[config.mk]
export PLATFORM = ihp-sg13g2
export DESIGN_NAME = wishbone_arbiter_rr
export DESIGN_NICKNAME = d
export VERILOG_FILES = /design/src/rtl/wishbone_arbiter_rr.sv
export SDC_FILE = /design/constraint.sdc
export NUM_CORES = 1
export LEC_CHECK = 0
export CORE_UTILIZATION = 48
export DETAILED_ROUTE_END_ITERATION = 7
export DONT_BUFFER_PORTS = 1
export PLACE_DENSITY = 0.78
export SLEW_MARGIN = 40
export SYNTH_ARGS = -nofsm -noshare
export SYNTH_HDL_FRONTEND = slang
export SYNTH_SLANG_ARGS = --single-unit
export TNS_END_PERCENT = 50
[constraint.sdc]
create_clock -name clk_i -period 1.3 [get_ports clk_i]
set_input_delay 0.13 -clock clk_i [delete_from_list [all_inputs] [get_ports clk_i]]
set_output_delay 0.13 -clock clk_i [all_outputs]
set_load 0.01 [all_outputs]
[src/rtl/wishbone_arbiter_rr.sv]
// wishbone_arbiter_rr: round-robin owner select for the shared Wishbone bus,
// plus a strobe watchdog that aborts accesses the slave never answers.
module wishbone_arbiter_rr #(
  parameter int N_MASTER = 4,
  parameter int TIMEOUT  = 64,
  parameter int IDX_W    = $clog2(N_MASTER)
) (
  input  logic                clk_i,
  input  logic                rstn_i,
  input  logic [N_MASTER-1:0] cyc_i,
  input  logic [N_MASTER-1:0] lock_i,
  input  logic                bus_stb_i,
  input  logic                bus_ack_i,
  input  logic                bus_err_i,
  input  logic                bus_rty_i,
  output logic [N_MASTER-1:0] gnt_o,
  output logic                gnt_valid_o,
  output logic [IDX_W-1:0]    gnt_idx_o,
  output logic                to_err_o,
  output logic [7:0]          to_count_o
);

  localparam int               CNT_W    = $clog2(TIMEOUT);
  localparam logic [CNT_W-1:0] CNT_MAX  = CNT_W'(TIMEOUT - 1);
  localparam logic [IDX_W:0]   NM       = (IDX_W + 1)'(N_MASTER);
  localparam logic [IDX_W-1:0] LAST_RST = IDX_W'(N_MASTER - 1);

  typedef enum logic [1:0] {S_IDLE, S_GRANT, S_ABORT} state_t;

  state_t               state_q;
  logic [IDX_W-1:0]     last_q;
  logic [CNT_W-1:0]     wd_cnt_q;

  logic                 pick_vld;
  logic [IDX_W-1:0]     pick_idx;
  logic [IDX_W:0]       cand;
  logic [N_MASTER-1:0]  pick_oh;
  logic                 own;
  logic                 waiting;

  // Round-robin search: scan from farthest to nearest so the first requester
  // after last_q (wrapping) is the one left standing.
  always_comb begin
    pick_vld = 1'b0;
    pick_idx = '0;
    cand     = '0;
    for (int i = N_MASTER; i >= 1; i--) begin
      cand = {1'b0, last_q} + (IDX_W + 1)'(i);
      if (cand >= NM) cand = cand - NM;
      if (cyc_i[cand[IDX_W-1:0]]) begin
        pick_vld = 1'b1;
        pick_idx = cand[IDX_W-1:0];
      end
    end
  end

  // One-hot decode of the picked index, one lane per master.
  for (genvar l = 0; l < N_MASTER; l++) begin : g_oh
    assign pick_oh[l] = (pick_idx == IDX_W'(l));
  end

  // last_q always equals the owner while granted, so it doubles as the mux index.
  assign own     = cyc_i[last_q] | lock_i[last_q];
  assign waiting = bus_stb_i & ~(bus_ack_i | bus_err_i | bus_rty_i);

  // Arbitration FSM, watchdog and all registered outputs.
  always_ff @(posedge clk_i or negedge rstn_i) begin
    if (!rstn_i) begin
      state_q     <= S_IDLE;
      last_q      <= LAST_RST;
      wd_cnt_q    <= '0;
      gnt_o       <= '0;
      gnt_valid_o <= 1'b0;
      gnt_idx_o   <= '0;
      to_err_o    <= 1'b0;
      to_count_o  <= '0;
    end else begin
      to_err_o <= 1'b0;
      case (state_q)
        S_IDLE: begin
          if (pick_vld) begin
            state_q     <= S_GRANT;
            last_q      <= pick_idx;
            gnt_o       <= pick_oh;
            gnt_valid_o <= 1'b1;
            gnt_idx_o   <= pick_idx;
          end
        end
        default: begin
          if (!own) begin
            // Release: hand over directly when someone waits, so no idle gap.
            wd_cnt_q <= '0;
            if (pick_vld) begin
              state_q     <= S_GRANT;
              last_q      <= pick_idx;
              gnt_o       <= pick_oh;
              gnt_valid_o <= 1'b1;
              gnt_idx_o   <= pick_idx;
            end else begin
              state_q     <= S_IDLE;
              gnt_o       <= '0;
              gnt_valid_o <= 1'b0;
            end
          end else if (state_q == S_ABORT) begin
            // Responses during the abort cycle are ignored; counter stays 0.
            state_q <= S_GRANT;
          end else if (waiting) begin
            if (wd_cnt_q == CNT_MAX) begin
              state_q  <= S_ABORT;
              wd_cnt_q <= '0;
              to_err_o <= 1'b1;
              if (to_count_o != 8'hFF) to_count_o <= to_count_o + 8'd1;
            end else begin
              wd_cnt_q <= wd_cnt_q + 1'b1;
            end
          end else begin
            wd_cnt_q <= '0;
          end
        end
      endcase
    end
  end

endmodule
# After elaboration in Yosys (flattened, before gate mapping)
# Cells that the tools add are included.
# W data, S select, Z words.
# totals
regBits,26
elab_cells,105
# classes
n_reduce_logical,6
mux,54
magnitude_cmp,9
add_sub_neg,10
eq_ne,11
bitwise,7
# ops
operator,count
$mux W2,20
$mux W6,4
$mux W1,20
$mux W4,4
$lt A2 B3 Y1 const B,5
$bmux W1 S2,6
$ge A3 B3 Y1 const B,4
$add A8 B1 Y8 const B,1
$ne A4 B1 Y1 const B,2
$ne A8 B8 Y1 const B,1
$sub A2 B1 Y2 const B,4
$add A2 B2 Y3 const B,2
$add A6 B1 Y6 const B,1
$eq A2 B2 Y1 const B,3
$eq A6 B6 Y1 const B,1
$reduce_and A6 Y1,1
$logic_not A2 Y1,2
$ne A2 B2 Y1 const B,2
$reduce_and A2 Y1,2
$add A2 B1 Y3 const B,1
$add A2 B3 Y3 const B,1
$not A1 Y1,3
$or A1 B1 Y1,3
$reduce_and A3 Y1,1
other kinds (3),3

# Logic depth before layout (Yosys ltp)
# Gate-level depths: netlist of the first run.
# logic_depth
ltp_word,13
mapped_depth,7
ltp_nobuf,5

# Worst setup path before layout of the first run
# Ideal clock, no wire load.
# synth_timing
path_kind,register to register
start,reg last_q[0]
end,reg to_count_o[6]
slack_ns,0.039
path_buffers,0
path_stages_with_launch,5
t_arrival_ns,1.142
required_time_ns,1.181
cell_sequence,dfrbpq_1 mux4_1 nor4_2 nand3_1 mux2_1
# synth_between
elab_chain_len,4
word_cells_on_any_way,6
classes_between,mux: 4; bitwise: 1; reduce/logical: 1
# synth_rtl
item,line,source
"start, declared",31,logic [IDX_W-1:0] last_q;
"start signal, assigned",83,last_q <= pick_idx;
"start signal, assigned",95,last_q <= pick_idx;
$bmux W1 S2,63,assign own = cyc_i[last_q] | lock_i[last_q];
$mux W1 (implied by the code),63,
$or A1 B1 Y1 *,63,
$reduce_and A6 Y1 (no source line) *,-,
"end signal, assigned",112,if (to_count_o != 8'hFF) to_count_o <= to_count_o + 8'd1;
"end, declared",20,output logic [7:0] to_count_o
# Every way passes the cells marked *; elsewhere a longest branch is shown, timed or not. The select of a mux whose other input is x is not followed.
# A chain may end at the register's enable or synchronous reset.

# Worst setup path in the final report of the first run
# layout_timing
start,reg wd_cnt_q[1]
end,reg to_count_o[2]
# layout_between
elab_chain_len,2
# layout_rtl
item,line,source
"start, declared",32,logic [CNT_W-1:0] wd_cnt_q;
"start signal, assigned",114,wd_cnt_q <= wd_cnt_q + 1'b1;
$eq A6 B6 Y1,108,if (wd_cnt_q == CNT_MAX) begin
$reduce_and A6 Y1 (no source line),-,
# No other way between the ends.

==> results of run 1 <==
==> sequential cells by signal, indices dropped and copies added, names as in the netlist <==
signal	flops
to_err_o	1
gnt_idx_o	2
wd_cnt_q	6
last_q	2
to_count_o	8
gnt_valid_o	1
state_q	2
gnt_o	4
==> cell families (layout without fill, tap and decap cells) <==
family	count (synthesis)	in the layout	synth area share (%)
simple gates	65	65	24.9
compound gates	28	28	11.3
flops	26	26	53.6
buf+inv	15	34	3.89
xor+xnor	4	4	2.44
mux	4	4	3.89
==> area by class of cell <==
| type | count | area [um^2] |
|---|---|---|
| inverter | 10 | 54.4 |
| sequential | 26 | 1280 |
| timing repair buffer | 17 | 151 |
| clock inverter | 2 | 10.9 |
| clock buffer | 5 | 72.6 |
| multi-input combinational | 101 | 1010 |
| fill | 270 | 2190 |
==> cell usage in the layout (no fill, tap or decap), types with 2 or more instances in the layout <==
master	count
o21ai_1	13
dfrbpq_1	24
nand2b_1	7
mux2_1	3
dfrbpq_2	2
xnor2_1	3
a21o_1	3
nand2_1	12
a21oi_1	10
nand3_1	7
a22oi_1	2
and2_1	4
buf_1	13
inv_1	12
nor2b_1	2
buf_4	6
nor3_1	3
nand4_1	8
nor2_1	14
buf_2	2
==> per-layer routing <==
layer / track usage (%) / wire (um)
Metal5: 0 / 1
Metal2: 14.9 / 2390
Metal3: 7.65 / 1530
Metal4: 0 / 99
==> timing repair <==
action / CTS / global route
setup endpoints to repair: 1 / 16
pin swaps: 1 / 3
resized for setup: 0 / 7
gates cloned: 0 / 0
setup buffers: 1 / 3
==> through the flow <==
| step | TNS, ns | power, mW | util (%) |
|---|---|---|---|
| after CTS | 0 | 1.99 | 53.3 |
| after floorplan | 0 | 1.59 | - |
| after global placement | 0 | 1.65 | 51.0 |
| after global routing | 0 | 2.09 | 54.1 |
| final | 0 | 2.00 | 54.1 |
| after detailed placement | -0.0231 | 1.67 | 51.0 |
==> worst paths after layout <==
| kind | slack (ns) | depth (start not counted) | endpoint | startpoint |
|---|---|---|---|---|
| max in group asynchronous | 1.24 | 0 | wd_cnt_q[0]$_DFFE_PN0P_ | rstn_i |
| min in group clk_i | 0.14 | 3 | to_err_o$_DFF_PN0_ | bus_stb_i |
| worst min register to register | 0.32 | 1 | to_count_o[3]$_DFFE_PN0P_ | to_count_o[3]$_DFFE_PN0P_ |
| worst min-delay path | 0.03 | 0 | gnt_o[1]$_DFFE_PN0P_ | rstn_i |
| worst max register to register | 0.08 | 7 | to_count_o[2]$_DFFE_PN0P_ | wd_cnt_q[1]$_DFFE_PN0P_ |
| worst max-delay path | 0.08 | 7 | to_count_o[2]$_DFFE_PN0P_ | wd_cnt_q[1]$_DFFE_PN0P_ |
==> worst register-to-register path, stage delays in order, from the launching register on <==
cell and delay, ns:
dfrbpq_1 0.21, and3_2 0.17, nand3_1 0.13, nor4_2 0.17, buf_8 0.13, buf_1 0.08
nand3_1 0.11, xnor2_1 0.11
==> power by group through the flow <==
stage                     sequential, mW  combinational, mW  clock [mW]
after floorplan                     1.33              0.258           0
after global placement              1.36              0.293           0
after detailed placement            1.36              0.315           0
after CTS                           1.35              0.313       0.326
after global routing                1.36              0.375       0.357
final                               1.34              0.339       0.317
==> metrics.csv, run 1 <==
stage,metric,value,unit
synthesis,Mapped Avg Cell Area,16.7,um^2
critical_path,Crit Path Class,register to register,
layout,area grow syn2layout,8.55,%
floorplanning,Starting Density,49.8,%
power_and_ir_drop,Reg power frac,67.2,%
synthesis,Synth cell types,27,
sta,setup violators final,0,
placed_design,Final HPWL DP,3050,um
synthesis,Syn Nets,156,
grt,grt ovf,0,
grt,number of global-route vias before repair,1038,
floorplanning,Die Footprint,11100,um^2
sta,worst-margin pin slew,0.286,ns
hold_path,worst min-delay path class,primary input to async pin,
critical_path,Critical Path RT,1.38,ns
routing,# DRC,0,
power_and_ir_drop,Power Internal,1.58,mW
routing,Pre-antenna DRT Iters,4,
sta,Clock Skew,0.00266,ns
floorplanning,# rows,18,
synthesis,Commonest cells post-synth,"dfrbpq_1, nor2_1, o21ai_1",
sta,max-fanout violation count,0,
routing,drt wl/cell,25.0,um
synthesis,"Top FF cell, synth",dfrbpq_1,
critical_path,Bufs and invs on worst path,2,
layout,final non-filler cell area,2580,um^2
floorplanning,Chip Width,105,um
power_and_ir_drop,Comb power frac,16.9,%
sta,final hold viol count,0,
synthesis,number of synthesis warnings,1,
sta,Worst Hold Slack,0.0335,ns
synthesis,post-synthesis instance area,2380,um^2
grt,initial antenna violation count,0,
critical_path,"delay-heaviest family, CP",simple AND/OR/NAND/NOR gates,
clock_tree,clock sinks,26,
critical_path,Worst path slowest cell,dfrbpq_1,
layout,fin cells,161,
placed_design,placed cells,150,
routing,DR vias/cell,6.50,
power_and_ir_drop,Psw,422,uW
flow_run,max-cap viol count,0,
grt,GRT Util Overall,5.41,%
clock_tree,total CTS buffers,5,
power_and_ir_drop,leakage power,148,nW
grt,largest net degree at the start of global routing,27,
routing,total number of vias,1047,
floorplanning,Core Region,4770,um^2
synthesis,area share of the largest cell type after synthesis,53.6,%
critical_path,critical path's most frequent cell,nand3_1,
critical_path,CP arrival,1.30,ns
critical_path,CP Launch Type,register,
sta,Max Slew Vio Count,0,
sta,worst setup margin,0.0776,ns
routing,drt total wl,4020,um
placed_design,area post-placement,2430,um^2
floorplanning,Die H,105,um
sta,crit share post-route,94.0,%
clock_tree,"CTS clk-pin slew, worst paths",0.05,ns
synthesis,register bit total from synthesis,26,
placed_design,IO buf count,0,
synthesis,"Seq/Total Area, Yosys",53.6,%
grt,global-route wire length before repair,6560,um
placed_design,Place WS,-0.0231,ns
layout,ant diodes,0,
power_and_ir_drop,clock share of power,15.9,%
synthesis,"count leader, synth",dfrbpq_1,
outcome,status,finished clean,
clock_tree,Clock Latency Late Sink,0.19,ns
floorplanning,IO Count,30,
critical_path,CP max FO,8,
synthesis,post-synth top area cell,dfrbpq_1,
clock_tree,Max H-tree Level,2,
power_and_ir_drop,Switching Share,21.1,%
layout,Nets,175,
clock_tree,CTS tree,done,
clock_tree,clk buf depth,2,
placed_design,final RePlAce weighted congestion,0.475,
power_and_ir_drop,Cell Pwr Density,775,nW/um^2
layout,share of layout cells above drive strength 1,8.70,%
floorplanning,Tapcells,0,
critical_path,Critical Path End Type,register,
synthesis,Synth area leaders,"dfrbpq_1, o21ai_1, nor2_1",
sta,worst rel slew slack,88.6,%
sta,unrepaired setup endpoints after global routing,false,
synthesis,Synth Instances,142,
critical_path,crit-path max cell delay,0.21,ns
power_and_ir_drop,Worst VDD drop,6440,uV
routing,"antenna viol nets, final",0,
clock_tree,hold buffer count at CTS,0,
clock_tree,clock root buffer,buf_4,
sta,Max Clk Rate,0.818,GHz
routing,1st-iter DRT viols,71,
critical_path,CP Cell Sequence,"and3_2, nand3_1, nor4_2, buf_8, buf_1, nand3_1, xnor2_1",
sta,crit path time final,1.22,ns
Power figures use the tool's default switching activity.
==> run 2: changes to the inputs <==
--- a/config.mk
+++ b/config.mk
@@ -5,10 +5,10 @@
 export SDC_FILE = /design/constraint.sdc
 export NUM_CORES = 1
 export LEC_CHECK = 0
-export CORE_UTILIZATION = 48
+export CORE_UTILIZATION = 55
 export DETAILED_ROUTE_END_ITERATION = 7
 export DONT_BUFFER_PORTS = 1
-export PLACE_DENSITY = 0.78
+export PLACE_DENSITY = 0.87
 export SLEW_MARGIN = 40
 export SYNTH_ARGS = -nofsm -noshare
 export SYNTH_HDL_FRONTEND = slang
==> run 2 against run 1 <==
Effect of this change:
- the run now ends with fanout limit unresolved
- routed wire length is 2.9% higher
- via count increased by 0.38%
- register-to-register slack got worse by 0.02 ns
- setup slack lost 0.017 ns
- critical path depth stayed put
- die area shrank 8.6%
- non-clock buffer count rose by 3
- combinational power about the same
- first-iteration DRC count up 24%
- worst hold slack improved by 0.082 ns
- final cell count up 1.9%
==> metrics.csv, run 2 (synthesized netlist as in run 1, its figures left out) <==
stage,metric,value,unit,change
layout,Top Registers,"to_count_o x8, wd_cnt_q x6, gnt_o x4",,unchanged
critical_path,critical path startpoint,wd_cnt_q[1]$_DFFE_PN0P_,,unchanged
critical_path,reg2reg end,to_count_o[5]$_DFFE_PN0P_,,was to_count_o[2]$_DFFE_PN0P_
power_and_ir_drop,Worst VDD drop,5100,uV,was 6440 uV
routing,"antenna viol nets, final",0,,unchanged
critical_path,r2r setup slk,0.06,ns,was 0.08 ns
floorplanning,Starting Density,56.7,%,was 49.8%
routing,Pre-antenna DRT Iters,4,,unchanged
layout,area grow syn2layout,8.40,%,was 8.55%
grt,number of global-route vias before repair,995,,was 1038
routing,total number of vias,1051,,was 1047
routing,# DRC,0,,unchanged
routing,1st-iter DRT viols,88,,was 71
sta,crit share post-route,95.3,%,was 94.0%
sta,worst-margin pin slew,0.467,ns,was 0.286 ns
critical_path,CP arrival,1.34,ns,was 1.30 ns
sta,Max Slew Vio Count,0,,unchanged
placed_design,Final HPWL DP,3040,um,was 3050 um
floorplanning,# rows,17,,was 18
critical_path,Worst path slowest cell,dfrbpq_1,,unchanged
layout,Biggest register,to_count_o,,unchanged
outcome,status,finished with violations,,was finished clean
sta,Worst Hold Slack,0.116,ns,was 0.0335 ns
layout,most frequent cells in the layout,"dfrbpq_1, buf_1, nor2_1",,"was dfrbpq_1, nor2_1, o21ai_1, buf_1"
floorplanning,Chip Width,101,um,was 105 um
critical_path,Critical Path Sink,to_count_o[5]$_DFFE_PN0P_,,was to_count_o[2]$_DFFE_PN0P_
sta,total negative setup slack,0,ns,unchanged
power_and_ir_drop,Tot Pwr,1.92,mW,was 2.00 mW
sta,final hold viol count,0,,unchanged
floorplanning,Die Footprint,10100,um^2,was 11100 um^2
critical_path,Crit Path Class,register to register,,unchanged
critical_path,Bufs and invs on worst path,2,,unchanged
hold_path,HP Start,bus_stb_i,,
layout,ant diodes,0,,unchanged
critical_path,CP max FO,8,,unchanged
routing,DR vias/cell,6.41,,was 6.50
floorplanning,Tapcells,0,,unchanged
grt,initial antenna violation count,0,,unchanged
outcome,failing checks,fanout limit,,
layout,share of layout cells above drive strength 1,8.54,%,was 8.70%
sta,crit path time final,1.24,ns,was 1.22 ns
clock_tree,"CTS clk-pin slew, worst paths",0.07,ns,was 0.05 ns
placed_design,IO buf count,0,,unchanged
critical_path,Critical Path RT,1.40,ns,was 1.38 ns
clock_tree,total CTS buffers,5,,unchanged
floorplanning,Core Region,4190,um^2,was 4770 um^2
power_and_ir_drop,leakage power,112,nW,was 148 nW
flow_run,max-cap viol count,0,,unchanged
sta,max-fanout violation count,2,,was 0
power_and_ir_drop,Cell Pwr Density,744,nW/um^2,was 775 nW/um^2
hold_path,worst min-delay path class,primary input to register,,was primary input to async pin
critical_path,Worst path depth,7,,unchanged
critical_path,Critical Path End Type,register,,unchanged
placed_design,area post-placement,2440,um^2,was 2430 um^2
layout,fin cells,164,,was 161
clock_tree,clock sinks,26,,unchanged
clock_tree,CTS tree,done,,unchanged
routing,drt wl/cell,25.3,um,was 25.0 um
critical_path,CP Launch Type,register,,unchanged
sta,worst setup margin,0.0610,ns,was 0.0776 ns
placed_design,Place WS,0.0182,ns,was -0.0231 ns
critical_path,launching point of the worst reg2reg path,wd_cnt_q[1]$_DFFE_PN0P_,,unchanged
sta,Clock Skew,0.00737,ns,was 0.00266 ns
critical_path,Worst Reg2Reg Path Length in Cells,7,,unchanged
clock_tree,Clock Latency Late Sink,0.21,ns,was 0.19 ns
grt,grt ovf,0,,unchanged
layout,final non-filler cell area,2580,um^2,about the same
clock_tree,Max H-tree Level,2,,unchanged
clock_tree,clock root buffer,buf_2,,was buf_4
grt,largest net degree at the start of global routing,27,,unchanged
sta,worst rel slew slack,81.4,%,was 88.6%
layout,Nets,178,,was 175
placed_design,final RePlAce weighted congestion,0.478,,was 0.475
sta,Max Clk Rate,0.807,GHz,was 0.818 GHz
layout,"Core Util, Final",61.4,%,was 54.1%
layout,FF+latch area,1280,um^2,unchanged
clock_tree,clk buf depth,2,,unchanged
placed_design,placed cells,151,,was 150
grt,GRT Util Overall,6.01,%,was 5.41%
grt,global-route wire length before repair,6390,um,was 6560 um
layout,fillcell total,218,,was 270
critical_path,CP Cell Sequence,"and3_2, nand3_1, nor4_2, buf_2, buf_1, nand4_1, nor2b_1",,"was and3_2, nand3_1, nor4_2, buf_8, buf_1, nand3_1, xnor2_1"
layout,"most common cell after layout, fill and taps aside",dfrbpq_1,,unchanged
critical_path,crit-path max cell delay,0.22,ns,was 0.21 ns
floorplanning,IO Count,30,,unchanged
routing,drt total wl,4140,um,was 4020 um
floorplanning,Die H,101,um,was 105 um
sta,setup violators final,0,,unchanged
layout,Multi-input gate area,1020,um^2,was 1010 um^2
critical_path,"delay-heaviest family, CP",simple AND/OR/NAND/NOR gates,,unchanged
layout,max reg flops,8,,unchanged
-- run 2: cell types whose count changed in the layout (fill, tap and decap cells not counted) --
cell / previous run / this run
a21oi_2: 0 / 1
buf_8: 1 / 0
dlygate4sd3_1: 0 / 2
buf_1: 13 / 15
a21oi_1: 10 / 9
buf_4: 6 / 0
buf_2: 2 / 8
-- run 2: power breakdown --
group / total, mW / switching (mW) / internal (mW)
logic: 0.341 / 0.175 / 0.166
clock network: 0.242 / 0.160 / 0.0820
registers: 1.34 / 0.0829 / 1.25
total: 1.92 / 0.417 / 1.50
-- run 2: worst reg2reg max path, stage delays in order (launching register included) --
cell and delay (ns):
dfrbpq_1 0.22, and3_2 0.17, nand3_1 0.14, nor4_2 0.17, buf_2 0.15, buf_1 0.09, nand4_1 0.09, nor2b_1 0.09
-- run 2: metal layers --
layer   vias up  wire length, um  global-route usage [%]  share of wire, %
Metal1      553                -                       -                 -
Metal2      451             2400                    17.2                58
Metal3       47             1470                    7.96                36
Metal4        0              267                  0.0498               6.4
Metal5        -                0                       0                 0
-- run 2: what timing repair did --
item                                    in CTS  in global routing
setup buffers                                0                  4
endpoints found under the hold margin        0                 17
pin swaps                                    1                  2
endpoints found under the setup margin       3                 15
gates resized for setup                      2                  4
hold buffers                                 0                  2
-- run 2: layout make-up --
type / instances / area share, %
inverters: 10 / 2.11
clock buffers: 5 / 1.76
flip-flops and latches: 26 / 49.6
repair buffers: 20 / 6.55
clock inverters: 2 / 0.423
multi-input cells: 101 / 39.6
-- run 2: worst min path at each step --
| stage | endpoint | slack [ns] | cells after the start |
|---|---|---|---|
| 3_3_place_gp | to_count_o[1]$_DFFE_PN0P_ | 0.24 | 0 |
| 4_1_cts | gnt_o[0]$_DFFE_PN0P_ | 0.02 | 0 |
| 5_1_grt | to_err_o$_DFF_PN0_ | 0.09 | 3 |
| 2_1_floorplan | gnt_idx_o[0]$_DFFE_PN0P_ | 0.23 | 0 |
| 6_report | to_err_o$_DFF_PN0_ | 0.12 | 3 |
| 3_5_place_dp | to_count_o[2]$_DFFE_PN0P_ | 0.24 | 0 |
==> run 3: changes to the inputs <==
--- a/config.mk
+++ b/config.mk
@@ -9,6 +9,7 @@
 export DETAILED_ROUTE_END_ITERATION = 7
 export DONT_BUFFER_PORTS = 1
 export PLACE_DENSITY = 0.87
+export REMOVE_ABC_BUFFERS = 1
 export SLEW_MARGIN = 40
 export SYNTH_ARGS = -nofsm -noshare
 export SYNTH_HDL_FRONTEND = slang
==> run 3 against run 2 <==
Effect of this change:
- global-route usage shrank 0.15 points
- critical path type unchanged
- register-to-register slack gained 0.03 ns
- highest routed layer unchanged
- non-clock buffer count shrank 1
- maximum frequency grew 2.8%
- final cell count shrank 0.61%
- the run still ends with fanout limit unresolved
- critical endpoint is now gnt_o[0]$_DFFE_PN0P_
- sequential share of layout area shrank 0.18 points
- worst hold slack gained 0.0047 ns
- sequential cell count is the same
==> metrics.csv, run 3 (synthesized netlist as in run 1, its figures left out) <==
stage,metric,value,unit,change
power_and_ir_drop,Worst VDD drop,5940,uV,was 5100 uV
layout,max reg flops,8,,unchanged
grt,initial antenna violation count,0,,unchanged
layout,"most common cell after layout, fill and taps aside",dfrbpq_1,,unchanged
floorplanning,Die Footprint,10100,um^2,unchanged
sta,Clock Skew,0.00555,ns,was 0.00737 ns
sta,total negative setup slack,0,ns,unchanged
layout,Biggest register,to_count_o,,unchanged
layout,Multi-input gate area,1020,um^2,unchanged
sta,max-fanout violation count,2,,unchanged
critical_path,r2r setup slk,0.1,ns,was 0.06 ns
layout,area grow syn2layout,8.47,%,was 8.40%
routing,DR vias/cell,6.35,,was 6.41
grt,global-route wire length before repair,6270,um,was 6390 um
critical_path,CP Launch Type,register,,unchanged
routing,1st-iter DRT viols,62,,was 88
grt,number of global-route vias before repair,1032,,was 995
routing,total number of vias,1035,,was 1051
clock_tree,total CTS buffers,5,,unchanged
floorplanning,Tapcells,0,,unchanged
hold_path,HP Start,bus_stb_i,,unchanged
grt,grt ovf,0,,unchanged
placed_design,final RePlAce weighted congestion,0.477,,was 0.478
grt,largest net degree at the start of global routing,27,,unchanged
routing,# DRC,0,,unchanged
floorplanning,Starting Density,56.7,%,unchanged
power_and_ir_drop,leakage power,114,nW,was 112 nW
routing,Pre-antenna DRT Iters,4,,unchanged
hold_path,worst min-delay path class,primary input to register,,unchanged
sta,Max Slew Vio Count,0,,unchanged
outcome,status,finished with violations,,unchanged
clock_tree,clock root buffer,buf_2,,unchanged
critical_path,launching point of the worst reg2reg path,last_q[1]$_DFFE_PN1P_,,was wd_cnt_q[1]$_DFFE_PN0P_
floorplanning,Die H,101,um,unchanged
routing,Metal2 wire length,2320,um,was 2400 um
sta,setup violators final,0,,unchanged
critical_path,CP max FO,7,,was 8
clock_tree,clk buf depth,2,,unchanged
layout,ant diodes,0,,unchanged
outcome,failing checks,fanout limit,,unchanged
sta,crit path time final,1.20,ns,was 1.24 ns
routing,DR WL Metal4,122,um,was 267 um
floorplanning,Core Region,4190,um^2,unchanged
routing,drt wl/cell,24.2,um,was 25.3 um
clock_tree,clock sinks,26,,unchanged
floorplanning,# rows,17,,unchanged
routing,"antenna viol nets, final",0,,unchanged
power_and_ir_drop,Tot Pwr,1.91,mW,was 1.92 mW
placed_design,Final HPWL DP,2970,um,was 3040 um
floorplanning,Chip Width,101,um,unchanged
layout,Top Registers,"to_count_o x8, wd_cnt_q x6, gnt_o x4",,unchanged
grt,GRT Util Overall,5.86,%,was 6.01%
layout,most frequent cells in the layout,"dfrbpq_1, nor2_1, o21ai_1, buf_1",,"was dfrbpq_1, buf_1, nor2_1"
clock_tree,Max H-tree Level,2,,unchanged
routing,Metal3 routed WL,1510,um,was 1470 um
sta,worst rel slew slack,81.1,%,was 81.4%
flow_run,max-cap viol count,0,,unchanged
routing,top routing layer used,Metal4,,unchanged
power_and_ir_drop,Cell Pwr Density,742,nW/um^2,was 744 nW/um^2
layout,fillcell total,215,,was 218
critical_path,CP arrival,1.30,ns,was 1.34 ns
routing,drt total wl,3950,um,was 4140 um
critical_path,Critical Path RT,1.39,ns,was 1.40 ns
critical_path,critical path startpoint,last_q[1]$_DFFE_PN1P_,,was wd_cnt_q[1]$_DFFE_PN0P_
layout,FF+latch area,1270,um^2,was 1280 um^2
sta,Max Clk Rate,0.830,GHz,was 0.807 GHz
floorplanning,IO Count,30,,unchanged
layout,Nets,177,,was 178
sta,final hold viol count,0,,unchanged
clock_tree,"CTS clk-pin slew, worst paths",0.07,ns,about the same
clock_tree,CTS tree,done,,unchanged
placed_design,IO buf count,0,,unchanged
clock_tree,Clock Latency Late Sink,0.20,ns,was 0.21 ns
critical_path,Crit Path Class,register to register,,unchanged
critical_path,Critical Path End Type,register,,unchanged
layout,share of layout cells above drive strength 1,7.98,%,was 8.54%
sta,worst-margin pin slew,0.474,ns,was 0.467 ns
sta,Worst Hold Slack,0.120,ns,was 0.116 ns
sta,crit share post-route,92.7,%,was 95.3%
run 3: layout make-up:
class | count | area share, %
sequential | 26 | 49.4
multi-input combinational | 101 | 39.5
timing repair buffer | 19 | 6.76
inverter | 10 | 2.11
clock buffer | 5 | 1.76
clock inverter | 2 | 0.422
run 3: critical path: stages (launching register included):
cell	delay, ns
dfrbpq_1	0.21
buf_1	0.15
mux2_1	0.20
a22oi_1	0.11
o21ai_1	0.14
nor2_1	0.14
a21o_1	0.14
run 3: where the power goes:
group | internal, mW | switching (mW)
Combinational | 0.168 | 0.181
Sequential | 1.25 | 0.0735
Clock | 0.0821 | 0.161
Total | 1.50 | 0.416
run 3: layer usage:
metal	vias up	GRT usage [%]
Metal1	551	-
Metal2	460	16.1
Metal3	24	8.15
Metal4	0	0.249
Metal5	-	0
run 3: repair_timing:
action / 4_1_cts / 5_1_grt
gates resized for setup: 0 / 6
hold buffers: 0 / 2
setup buffers: 0 / 2
endpoints found under the hold margin: 0 / 9
endpoints found under the setup margin: 0 / 14
run 3: metrics by stage:
stage | cells | util, % | setup WS, ns | instance area [um^2]
global placement | 152 | 58.3 | 0.103 | 2450
global route | 163 | 61.5 | -0.00401 | 2580
finish | 163 | 61.5 | 0.0951 | 2580
detailed placement | 152 | 58.3 | 0.0646 | 2450
floorplan | 137 | - | 0.0390 | 2340
CTS | 159 | 59.7 | 0.0332 | 2500
run 3: final timing paths:
| check | cells after the start | endpoint |
|---|---|---|
| max in group asynchronous | 1 | to_count_o[4]$_DFFE_PN0P_ |
| max | 6 | gnt_o[0]$_DFFE_PN0P_ |
| max reg2reg | 6 | gnt_o[0]$_DFFE_PN0P_ |
| min in group asynchronous | 1 | wd_cnt_q[4]$_DFFE_PN0P_ |
| min | 3 | to_err_o$_DFF_PN0_ |
| min reg2reg | 2 | wd_cnt_q[4]$_DFFE_PN0P_ |
